File: config.mk
export PLATFORM = asap7
export DESIGN_NAME = checkpoint_ctrl
export DESIGN_NICKNAME = d
export VERILOG_FILES = /design/src/rtl/checkpoint_ctrl.sv
export SDC_FILE = /design/constraint.sdc
export NUM_CORES = 1
export LEC_CHECK = 0
export BUFFER_PORTS_ARGS = -buffer_cell BUFx2_ASAP7_75t_R
export CORE_AREA = 1.5 1.5 9 11.1
export CORNER = BC
export CTS_BUF_LIST = BUFx8_ASAP7_75t_R BUFx16f_ASAP7_75t_R
export CTS_CLUSTER_DIAMETER = 40
export DETAILED_ROUTE_END_ITERATION = 7
export DIE_AREA = 0 0 10.5 12.6
export PLACE_DENSITY = 0.58
export RECOVER_POWER = 100
export SYNTH_ARGS = -nofsm -noshare
export SYNTH_HDL_FRONTEND = slang
export SYNTH_SLANG_ARGS = --single-unit
File: constraint.sdc
# times in ps, capacitances in fF
create_clock -name clk_i -period 280 [get_ports clk_i]
set_input_delay 56 -clock clk_i [delete_from_list [all_inputs] [get_ports clk_i]]
set_output_delay 56 -clock clk_i [all_outputs]
set_load 2 [all_outputs]
File: src/rtl/checkpoint_ctrl.sv
// Rename-table checkpoint sequencer: allocates labels per branch, retires them in
// age order, and turns mispredicts/exceptions into single recovery pulses.
module checkpoint_ctrl #(
    parameter int unsigned NUM_CHECKPOINTS = 4,
    localparam int unsigned PTR_W = $clog2(NUM_CHECKPOINTS)
) (
    input  logic             clk_i,
    input  logic             rst_i,
    input  logic             branch_valid_i,
    output logic             branch_ready_o,
    output logic             do_checkpoint_o,
    output logic [PTR_W-1:0] alloc_id_o,
    input  logic             resolve_valid_i,
    input  logic [PTR_W-1:0] resolve_id_i,
    input  logic             resolve_mispredict_i,
    input  logic             exception_i,
    output logic             do_recover_o,
    output logic [PTR_W-1:0] recover_checkpoint_o,
    output logic             delete_checkpoint_o,
    output logic             recover_commit_o,
    output logic             flush_frontend_o,
    output logic [PTR_W:0]   num_used_o,
    output logic             out_of_checkpoints_o
);

    localparam int unsigned CW = PTR_W + 1;
    localparam logic [CW-1:0] MAX_USED = CW'(NUM_CHECKPOINTS - 1);

    typedef enum logic [1:0] {
        RUN,
        RECOVER,
        RECOVER_COMMIT,
        BUBBLE
    } state_e;

    state_e                     state_q, state_d;
    logic [PTR_W-1:0]           head_q, head_d;
    logic [PTR_W-1:0]           tail_q, tail_d;
    logic [CW-1:0]              count_q, count_d;
    logic [NUM_CHECKPOINTS-1:0] valid_q, valid_d;
    logic [NUM_CHECKPOINTS-1:0] ok_q, ok_d;
    logic [PTR_W-1:0]           rec_id_q, rec_id_d;

    logic                       mispredict;
    logic                       resolve_ok;
    logic                       alloc;
    logic                       delete;
    logic [PTR_W-1:0]           rollback_len;
    logic [PTR_W-1:0]           kept_len;
    logic [NUM_CHECKPOINTS-1:0] kill;

    assign mispredict = resolve_valid_i & resolve_mispredict_i & valid_q[resolve_id_i];
    assign resolve_ok = resolve_valid_i & ~resolve_mispredict_i & valid_q[resolve_id_i];

    always_ff @(posedge clk_i) begin
        if (rst_i) begin
            state_q <= RUN;
        end else begin
            state_q <= state_d;
        end
    end

    always_comb begin
        state_d              = state_q;
        do_recover_o         = (state_q == RECOVER);
        recover_commit_o     = (state_q == RECOVER_COMMIT);
        flush_frontend_o     = do_recover_o | recover_commit_o;
        recover_checkpoint_o = do_recover_o ? rec_id_q : '0;
        branch_ready_o       = (state_q == RUN) & (count_q < MAX_USED) & ~exception_i & ~mispredict;
        alloc                = branch_valid_i & branch_ready_o;
        do_checkpoint_o      = alloc;
        alloc_id_o           = head_q;
        delete               = valid_q[tail_q] & ok_q[tail_q] & ~do_recover_o
                               & ~recover_commit_o & ~exception_i;
        delete_checkpoint_o  = delete;
        num_used_o           = count_q;
        out_of_checkpoints_o = (count_q == MAX_USED);

        if (exception_i) begin
            state_d = RECOVER_COMMIT;
        end else if (mispredict) begin
            state_d = RECOVER;
        end else begin
            case (state_q)
                RECOVER, RECOVER_COMMIT: state_d = BUBBLE;
                BUBBLE:                  state_d = RUN;
                default:                 state_d = RUN;
            endcase
        end
    end

    // Entries from the mispredicted label up to head-1 (circular) are younger and die.
    assign rollback_len = head_q - resolve_id_i;
    assign kept_len     = resolve_id_i - tail_q;

    always_comb begin
        kill = '0;
        for (int unsigned i = 0; i < NUM_CHECKPOINTS; i++) begin
            kill[i] = ((PTR_W'(i) - resolve_id_i) < rollback_len);
        end
    end

    always_comb begin
        valid_d  = valid_q;
        ok_d     = ok_q;
        head_d   = head_q;
        tail_d   = tail_q;
        count_d  = count_q;
        rec_id_d = rec_id_q;

        if (exception_i) begin
            valid_d = '0;
            ok_d    = '0;
            head_d  = '0;
            tail_d  = '0;
            count_d = '0;
        end else begin
            if (delete) begin
                valid_d[tail_q] = 1'b0;
                ok_d[tail_q]    = 1'b0;
                tail_d          = tail_q + 1'b1;
            end
            if (mispredict) begin
                valid_d  = valid_d & ~kill;
                ok_d     = ok_d & ~kill;
                head_d   = resolve_id_i;
                count_d  = CW'(kept_len) - CW'(delete);
                rec_id_d = resolve_id_i;
            end else begin
                if (resolve_ok) begin
                    ok_d[resolve_id_i] = 1'b1;
                end
                if (alloc) begin
                    valid_d[head_q] = 1'b1;
                    ok_d[head_q]    = 1'b0;
                    head_d          = head_q + 1'b1;
                end
                count_d = count_q + CW'(alloc) - CW'(delete);
            end
        end
    end

    always_ff @(posedge clk_i) begin
        if (rst_i) begin
            valid_q  <= '0;
            ok_q     <= '0;
            head_q   <= '0;
            tail_q   <= '0;
            count_q  <= '0;
            rec_id_q <= '0;
        end else begin
            valid_q  <= valid_d;
            ok_q     <= ok_d;
            head_q   <= head_d;
            tail_q   <= tail_d;
            count_q  <= count_d;
            rec_id_q <= rec_id_d;
        end
    end

endmodule
# Word-level counts from Yosys, hierarchy flattened
# Index checks and enable logic that the tools add are counted.
totals:
  out_inout_bits: 14
  register_bits: 19
  in_bits: 8
op_classes:
  eq_ne: 3
  n_reduce_logical: 8
  magnitude_cmp: 11
  bitwise: 28
  mux: 30
  add_sub_neg: 11
ops:
  columns: ["operator", "count"]
  rows:
  - ["$mux 4", 11]
  - ["$and 4x4->4", 5]
  - ["$and 1x1->1", 12]
  - ["$mux 2", 6]
  - ["$not 4->4", 3]
  - ["$lt 2x3->1 const B", 3]
  - ["$lt 2x2->1", 4]
  - ["$or 4x4->4", 2]
  - ["$bmux 1 s2", 3]
  - ["$demux 1 s2", 3]
  - ["$ge 2x1->1 const B", 3]
  - ["$mux 1", 6]
  - ["$not 1->1", 5]
  - ["$add 2x1->2 const B", 2]
  - ["$reduce_or 2->1", 2]
  - ["$sub 1x2->2 const A", 2]
  - ["$sub 2x2->2", 2]
  - ["$sub 2x2->2 const A", 2]
  - ["$add 3x1->3", 1]
  - ["$eq 3x2->1 const B", 1]
  - ["$logic_and 1x1->1", 3]
  - ["$lt 3x2->1 const B", 1]
  - ["$mux 3", 1]
  - ["$sub 2x1->3", 1]
  - ["7 further kinds", 7]

# Longest topological paths before layout
# Gate-level depths: netlist of the first run.
depth:
  depth_word: 15
  depth_mapped: 12

# Least setup slack after synthesis of the first run
# OpenSTA, ideal clock, no wires.
synth_timing:
  kind: "flip-flop to flip-flop"
  startpoint: "register state_q[1]"
  endpoint: "register count_q[2], in the netlist num_used_o[2]"
  t_arrival_ps: 262.9
  slack_ps: 2.0
  path_buffers: 0
  t_required_ps: 265.0
  stages_incl_launch_ff: 12
  setup_time_ps: 15.0
  path_cell_list: "DFFHQNx1 > XOR2x2 > OR2x2 > OR3x2 > INVx5 > NAND2x1 > AOI21x1 > FAx1 > XNOR2x2 > XNOR2x2 > AO32x1 > AND2x2"
synth_via:
  word_cells_on_any_way: 16
  cone_classes: "add/sub: 3; eq/ne: 2; mux: 1; bitwise: 9; reduce/logical: 1"
synth_lines:
  columns: ["item", "line_no", "rtl"]
  rows:
  - ["start: declaration", "36", "state_e state_q, state_d;"]
  - ["start signal: assignment", "59", "state_q <= state_d;"]
  - ["$eq 2x1->1", "65", "do_recover_o = (state_q == RECOVER);"]
  - ["$not 1->1", "73", "delete = valid_q[tail_q] & ok_q[tail_q] & ~do_recover_o"]
  - ["$and 1x1->1", "73", null]
  - ["$and 1x1->1 (*) (2 in series)", "74", "& ~recover_commit_o & ~exception_i;"]
  - ["net delete_checkpoint_o", "19", "output logic delete_checkpoint_o,"]
  - ["$sub 3x1->3 or $sub 2x1->3 (tied branches)", "138, 127", null]
  - ["$mux 3 (*)", "123", "if (mispredict) begin"]
  - ["end signal: assignment", "156", "count_q <= count_d;"]
  - ["end: declaration", "39", "logic [CW-1:0] count_q, count_d;"]
# The timed path passes the listed nets; every way through them passes the cells marked *.
# A chain may end at the register's enable or synchronous reset.

# Worst setup path after layout of the first run
layout_timing:
  startpoint: "register tail_q[1]"
  endpoint: "output delete_checkpoint_o"
layout_via:
  elab_chain_len: 6
  word_cells_on_any_way: 8
  cone_classes: "mux: 4; bitwise: 4"
layout_rtl:
  columns: ["item", "line_no", "rtl"]
  rows:
  - ["start: declaration", "38", "logic [PTR_W-1:0] tail_q, tail_d;"]
  - ["start signal: assignment", "155", "tail_q <= tail_d;"]
  - ["$bmux 1 s2", "73", null]
  - ["$mux 1 (not written as such)", "73", null]
  - ["$and 1x1->1 (*) (2 in series)", "73", null]
  - ["$and 1x1->1 (*) (2 in series)", "74", null]
  - ["end: declaration", "19", null]
# Every way passes the cells marked *; elsewhere a longest branch is shown, timed or not. The select of a mux whose other input is x is not followed.

==> metrics, run 1 <==
status finished clean; cts bufs inserted 3; worst reg-to-reg setup slack 9 ps; adder-cell share of the synthesized area 2.94%; Clock Latency Late Sink 34 ps; xor/xnor share of the synthesized area 4.73%; DIE HEIGHT 12.6 um; Slew headroom 78.2%; top cells by area, synth DFFHQNx1 (27%), NAND2x1 (6.5%), OR3x1 (5.2%); Worst R2R Path Depth 11; core box area 70.4 um2; vias per cell 5.95; Clock transition at path regs 12 ps; clk buf depth 2; Synth Cell Area 20.3 um2; Max Freq 3.68 GHz; share of cells above drive strength 1 41.3%; post-layout min period 272 ps; ANT nets after route 0; clk root buf BUFx8; IO Count 22; CP startpoint tail_q[1]$_SDFFE_PP0P_; DRC Markers 0; vias 1584; Least-Margin Pin Slew 69.7 ps; ys flop type DFFHQNx1; most frequent cells in the layout BUFx2 (25), INVx1 (23), DFFHQNx1 (18); worst vdd ir 2.31 mV; CP Max Fanout 7; TritonRoute pass-1 iters 2; critical path endpoint category output port; diode count 0; routed wl M4 27 um; Worst setup SP type flip-flop; fin crit share 97.1%; first-pass GRT wire length 707 um; wl on M2 167 um; Area Growth Syn to Fin 19.3%; HP Class in -> reg; top cell type by total area after synthesis DFFHQNx1; Mapped Nets 178; Syn. warnings 1; Rows 35; arrival time at the worst endpoint 216 ps; sequential share of the synthesized area 27.2%; final setup TNS 0 ps; PortBufs 21; RSZ-0062 raised after global routing no; Syn Inst Count 169; die extent in x 10.5 um; Yosys cell types 33; Setup crit end delete_checkpoint_o; Power per Cell Area 9890 nW/um2; drt wl/cell 1.59 um; Initial Utilization 28.9%; post-synthesis compound-gate area fraction 22.8%; leakage power 16.2 nW; largest family of logic cells by synthesized area simple AND/OR/NAND/NOR gates; final setup fails 0; area fraction of the dominant cell type after synthesis 27.2%; nets 206; CP Class reg -> out; clk_skew 1.16 ps; worst path required time 224 ps; M3 wire len 215 um; Layout Utilization 34.5%; ys async rst share 0%; post-DP HPWL 337 um; GP Congestion 0.514; pin count of the biggest net entering global routing 15; flops & latches, synth 19; vias in the first global route 1543; syn_area_per_cell 0.120 um2; Pins Over Slew Limit 0; Final Hold Violating Endpoints 0; total wire length 424 um; Congestion Overflow GR 0; total track usage 4.07%; Worst R2R End num_used_o[2]$_SDFF_PP0_; R2R Path Start tail_q[1]$_SDFFE_PP0P_; Max Cap Violations 0; commonest non-fill, non-tap cell in the layout BUFx2; clock sink count 19; die area 132 um2; Clock H-tree levels 1; hold_buf cts 0; DRT iter0 DRCs 31; simple-gate share of the synthesized area 31.5%; CTS tree built
[synth_stat cells (4+ instances only)]
master and count:
AND3x1 9, OA211x2 7, OR3x1 12, NAND2x1 15
INVx1 22, BUFx2 4, AND2x2 8, AO21x1 6
OR2x2 7, OA21x2 8, AND4x1 5, BUFx6f 4
DFFHQNx1 19, AOI21x1 5
[where the power goes]
part | leakage (nW) | internal (mW) | switching, mW | total (mW)
logic | 12.6 | 0.0217 | 0.0249 | 0.0466
clock network | 0.473 | 0.0495 | 0.0361 | 0.0856
registers | 3.17 | 0.105 | 0.00228 | 0.108
total | 16.2 | 0.177 | 0.0633 | 0.240
[layer usage]
layer | up-vias | track usage, % | part of all wire (%)
M7 | - | 0 | 0
M6 | 0 | 0 | 0
M5 | 0 | 1.32 | 3.3
M4 | 11 | 1.37 | 6.4
M3 | 51 | 8.19 | 51
M2 | 885 | 8.84 | 39
M1 | 637 | - | -
[state kept, by name (all words and copies together), names as in the netlist]
| register | flops |
|---|---|
| tail_q | 2 |
| num_used_o | 3 |
| state_q | 2 |
| alloc_id_o | 2 |
| rec_id_q | 2 |
| ok_q | 4 |
| valid_q | 4 |
[final cells by class]
type | count | area, um2
clock buffers | 3 | 0.525
clock inverters | 1 | 0.0437
fillers | 365 | 46.2
inverters | 23 | 1.06
multi-input cells | 118 | 12.6
flip-flops and latches | 19 | 5.55
well taps | 70 | 2.04
repair buffers | 32 | 2.43
[critical path, cell delays in order (launching register included)]
cell	delay (ps)
DFFHQNx2	48
OR3x1	24
OA211x2	27
OR3x2	34
INVx5	7
BUFx2	20
BUFx2	19
[how the worst min path moves through the flow]
| stage | endpoint | slack (ps) | start | cells past startpoint |
|---|---|---|---|---|
| floorplan | ok_q[2]$_SDFF_PP0_ | 45 | ok_q[2]$_SDFF_PP0_ | 2 |
| global placement | ok_q[2]$_SDFF_PP0_ | 47 | ok_q[2]$_SDFF_PP0_ | 2 |
| detailed placement | ok_q[0]$_SDFF_PP0_ | 47 | ok_q[0]$_SDFF_PP0_ | 2 |
| CTS | state_q[1]$_SDFF_PP0_ | 45 | rst_i | 3 |
| global route | state_q[1]$_SDFF_PP0_ | 47 | rst_i | 3 |
| finish | state_q[1]$_SDFF_PP0_ | 45 | rst_i | 3 |
[logic make-up after synthesis]
family                     count (synthesis)
AOI/OAI and AO/OA                         39
buffers and inverters                     32
adders and majority gates                  4
DFF                                       19
and+or+nand+nor                           69
xor gates and xnor gates                   6
[metrics by stage]
| step | hold slack, ps | std cells | area, um2 | total power, mW | setup WS [ps] |
|---|---|---|---|---|---|
| after floorplan | 44.8 | 169 | 20.3 | 0.147 | 2.02 |
| after global placement | 46.5 | 261 | 23.6 | 0.158 | 8.04 |
| after detailed placement | 46.7 | 261 | 23.6 | 0.158 | 4.44 |
| after CTS | 44.6 | 265 | 24.2 | 0.242 | 7.43 |
| after global routing | 47.0 | 266 | 24.3 | 0.246 | 3.01 |
| final | 44.5 | 266 | 24.3 | 0.240 | 8.13 |
[timing repair]
action / 4_1_cts / 5_1_grt
endpoints found under the setup margin: 0 / 1
setup buffers: 0 / 1
resized for setup: 0 / 1
No activity file was read; power rests on OpenSTA's default activity.
==> run 2: changes to the inputs <==
- ABC_AREA: not set -> 1
- CORE_AREA: 1.5 1.5 9 11.1 -> 1.5 1.5 9.6 11.8
- DIE_AREA: 0 0 10.5 12.6 -> 0 0 11.1 13.3
- PLACE_DENSITY: 0.58 -> 0.57
==> run 2 against run 1 <==
Compared with the run above: flip-flop and latch count stayed put; combinational power is 4.3% lower; sequential share of layout area is 3.2 points lower; clock power is 0.8% higher; via count is 5.7% higher; sequential power hardly changed; global-route usage is 0.19 points lower; critical path type unchanged; total power is 0.77% lower; first-iteration DRC count is 42% lower.
==> metrics, run 2 <==
Initial Utilization 29.5% (+0.58 points); status finished clean; CP Max Fanout 10 (+3); Area Growth Syn to Fin 18.8%; Gates resized, CTS repair 0 (unchanged); syn_area_per_cell 0.114 um2 (-5.4%); hold_buf cts 0 (unchanged); most frequent cells in the layout NAND2x1 (38), INVx1 (28), NOR2x1 (24); Max Freq 3.78 GHz (+2.7%); die extent in x 11.1 um (+5.7%); post-DP HPWL 393 um (+17%); Power per Cell Area 8470 nW/um2 (-14%); top cell type by total area after synthesis DFFHQNx1; nets 245 (+19%); Mapped Nets 217 (+22%); HP Class in -> reg; CP startpoint tail_q[0]$_SDFFE_PP0P_; fin crit share 94.5% (-2.6 points); die area 148 um2 (+12%); worst vdd ir 2.35 mV (+1.5%); Setup crit end delete_checkpoint_o; clock network power share 36.3% (+0.6 points); cts bufs inserted 3 (unchanged); PortBufs 21 (unchanged); Slew headroom 84.0% (+5.8 points); Clock H-tree levels 1 (unchanged); leakage power 17.9 nW (+10%); Syn. warnings 1 (unchanged); final setup fails 0 (unchanged); DIE HEIGHT 13.3 um (+5.6%); CP Class reg -> out; commonest non-fill, non-tap cell in the layout NAND2x1; total wire length 454 um (+7.1%); NetSw 0.0646 mW (+2.0%); hold slack 40.3 ps (-4.25 ps); critical path endpoint category output port; Synth Cell Area 23.7 um2 (+16%); register area 5.54 um2 (-0.26%); clk_skew 1.80 ps (+0.646 ps); Least-Margin Pin Slew 51.2 ps (-18.5 ps); GP Congestion 0.510 (-0.82%); Final Hold Violating Endpoints 0 (unchanged); Clock Latency Late Sink 35 ps (about the same); TritonRoute pass-1 iters 2 (unchanged); sequential share of the synthesized area 23.4% (-3.8 points); worst path cell trace BUFx6f -> INVx5 -> NAND2x1 -> AOI21x1 -> NOR2x2 -> INVx2 -> NAND2x2 -> INVx1 -> BUFx2; Congestion Overflow GR 0 (unchanged); RSZ-0062 raised after global routing no; Int Pwr 0.174 mW (-1.8%); Sw Share 27.1% (+0.74 points); post-layout min period 265 ps (-7.24 ps); worst path required time 224 ps (about the same); area fraction of the dominant cell type after synthesis 23.4% (-3.8 points); vias in the first global route 1569 (+1.7%); Syn Inst Count 208 (+23%); Max stage delay cell, worst path DFFHQNx1; core box area 80.4 um2 (+14%); Worst setup SP type flip-flop; Yosys cell types 29 (-12%); ANT nets after route 0 (unchanged); sequential share of power 45.0% (about the same); CTS tree built; arrival time at the worst endpoint 209 ps (-7 ps); vias 1675 (+5.7%); setup bufs post-CTS 0 (unchanged); most instantiated library cell after synthesis NAND2x1; IO Count 22 (unchanged); Worst R2R End num_used_o[2]$_SDFF_PP0_; commonest cells in the netlist NAND2x1 (37), INVx1 (28), NOR2x1 (26); R2R Path Start tail_q[0]$_SDFFE_PP0P_; DRC Markers 0 (unchanged); top cells by area, synth DFFHQNx1 (23%), NAND2x1 (14%), AOI21x1 (11%); Rows 37 (+5.7%); CP peak stage delay 39 ps (-9 ps); drt wl/cell 1.47 um (-7.8%); DRT iter0 DRCs 18 (-42%); clk buf depth 2 (unchanged); flops & latches, synth 19 (unchanged); Max Cap Violations 0 (unchanged); ys async rst share 0% (unchanged); pin count of the biggest net entering global routing 16 (+1); Worst R2R Path Depth 14 (+3); share of cells above drive strength 1 30.6% (-11 points); clock sink count 19 (unchanged); Layout Utilization 35.0% (+0.54 points); diode count 0 (unchanged); clk root buf BUFx8; Clock transition at path regs 13 ps (about the same); Setup WS pre-CTS 8.89 ps (+4.45 ps); vias per cell 5.42 (-9.0%); worst reg-to-reg setup slack 16 ps (+7 ps); combinational power share 18.7% (-0.7 points); total track usage 3.88% (-0.19 points); ys flop type DFFHQNx1; Multi-input gate area 15.8 um2 (+25%); first-pass GRT wire length 743 um (+5.1%); Final WS setup 15.4 ps (+7.24 ps); number of fill cells 432 (+18%); Pins Over Slew Limit 0 (unchanged)
-- run 2: cell types whose count changed in the layout (fill, tap and decap cells not counted), moves of 6 or more --
cell / previous run / this run
NOR2x1: 3 / 24
OAI21x1: 3 / 10
AND3x1: 9 / 3
NAND2x1: 15 / 38
AOI21x1: 5 / 22
OR3x1: 12 / 1
-- run 2: final cells by class --
class	instances	share of cell area, %
Multi-Input combinational cell	149	56.1
Timing Repair Buffer	31	8.71
Inverter	32	5.75
Clock buffer	3	1.87
Tap cell	74	7.67
Sequential cell	19	19.7
Clock inverter	1	0.207
-- run 2: worst min path at each step --
stage / startpoint / endpoint / slack, ps / cells past startpoint
floorplan: ok_q[1]$_SDFF_PP0_ / ok_q[1]$_SDFF_PP0_ / 45 / 3
global placement: ok_q[2]$_SDFF_PP0_ / ok_q[2]$_SDFF_PP0_ / 46 / 3
detailed placement: ok_q[2]$_SDFF_PP0_ / ok_q[2]$_SDFF_PP0_ / 47 / 3
CTS: rst_i / state_q[1]$_SDFF_PP0_ / 41 / 3
global route: rst_i / state_q[1]$_SDFF_PP0_ / 40 / 3
finish: rst_i / state_q[1]$_SDFF_PP0_ / 40 / 3
-- run 2: cell families (layout without fill, tap and decap cells) --
logic type	Yosys count	after routing	synth area share, %
AO/OA/AOI/OAI	49	49	23.1
XOR/XNOR	8	8	5.42
adder cells (fa/ha/maj)	1	1	0.862
buffers and inverters	40	67	10.2
flip-flops	19	19	23.4
AND/OR/NAND/NOR	91	91	37.0
-- run 2: power groups by stage --
stage	logic [mW]	clock network (mW)	registers, mW
global placement	0.0453	0	0.110
detailed placement	0.0454	0	0.110
CTS	0.0455	0.0882	0.107
finish	0.0446	0.0863	0.107
global route	0.0468	0.0906	0.107
floorplan	0.0377	0	0.109
-- run 2: layer usage --
| metal | GRT usage (%) | up-vias | wire length [um] |
|---|---|---|---|
| M1 | - | 706 | - |
| M2 | 8.52 | 891 | 186 |
| M3 | 8.34 | 67 | 232 |
| M4 | 0.951 | 11 | 25 |
| M5 | 0.829 | 0 | 9 |
| M6 | 0 | 0 | 0 |
| M7 | 0 | - | 0 |
-- run 2: critical path, delay by kind of cell (launching register included) --
family          cells  cell delay (ps)
compound gates      1               11
buf+inv             5               70
flops               1               39
simple gates        3               47
-- run 2: per-stage QoR --
stage	cells	total power [mW]	area, um2	setup TNS [ps]
floorplan	208	0.147	24.0	-2.61
global placement	305	0.156	27.6	0
detailed placement	305	0.156	27.6	0
CTS	309	0.241	28.2	0
global route	309	0.245	28.1	0
finish	309	0.238	28.1	0
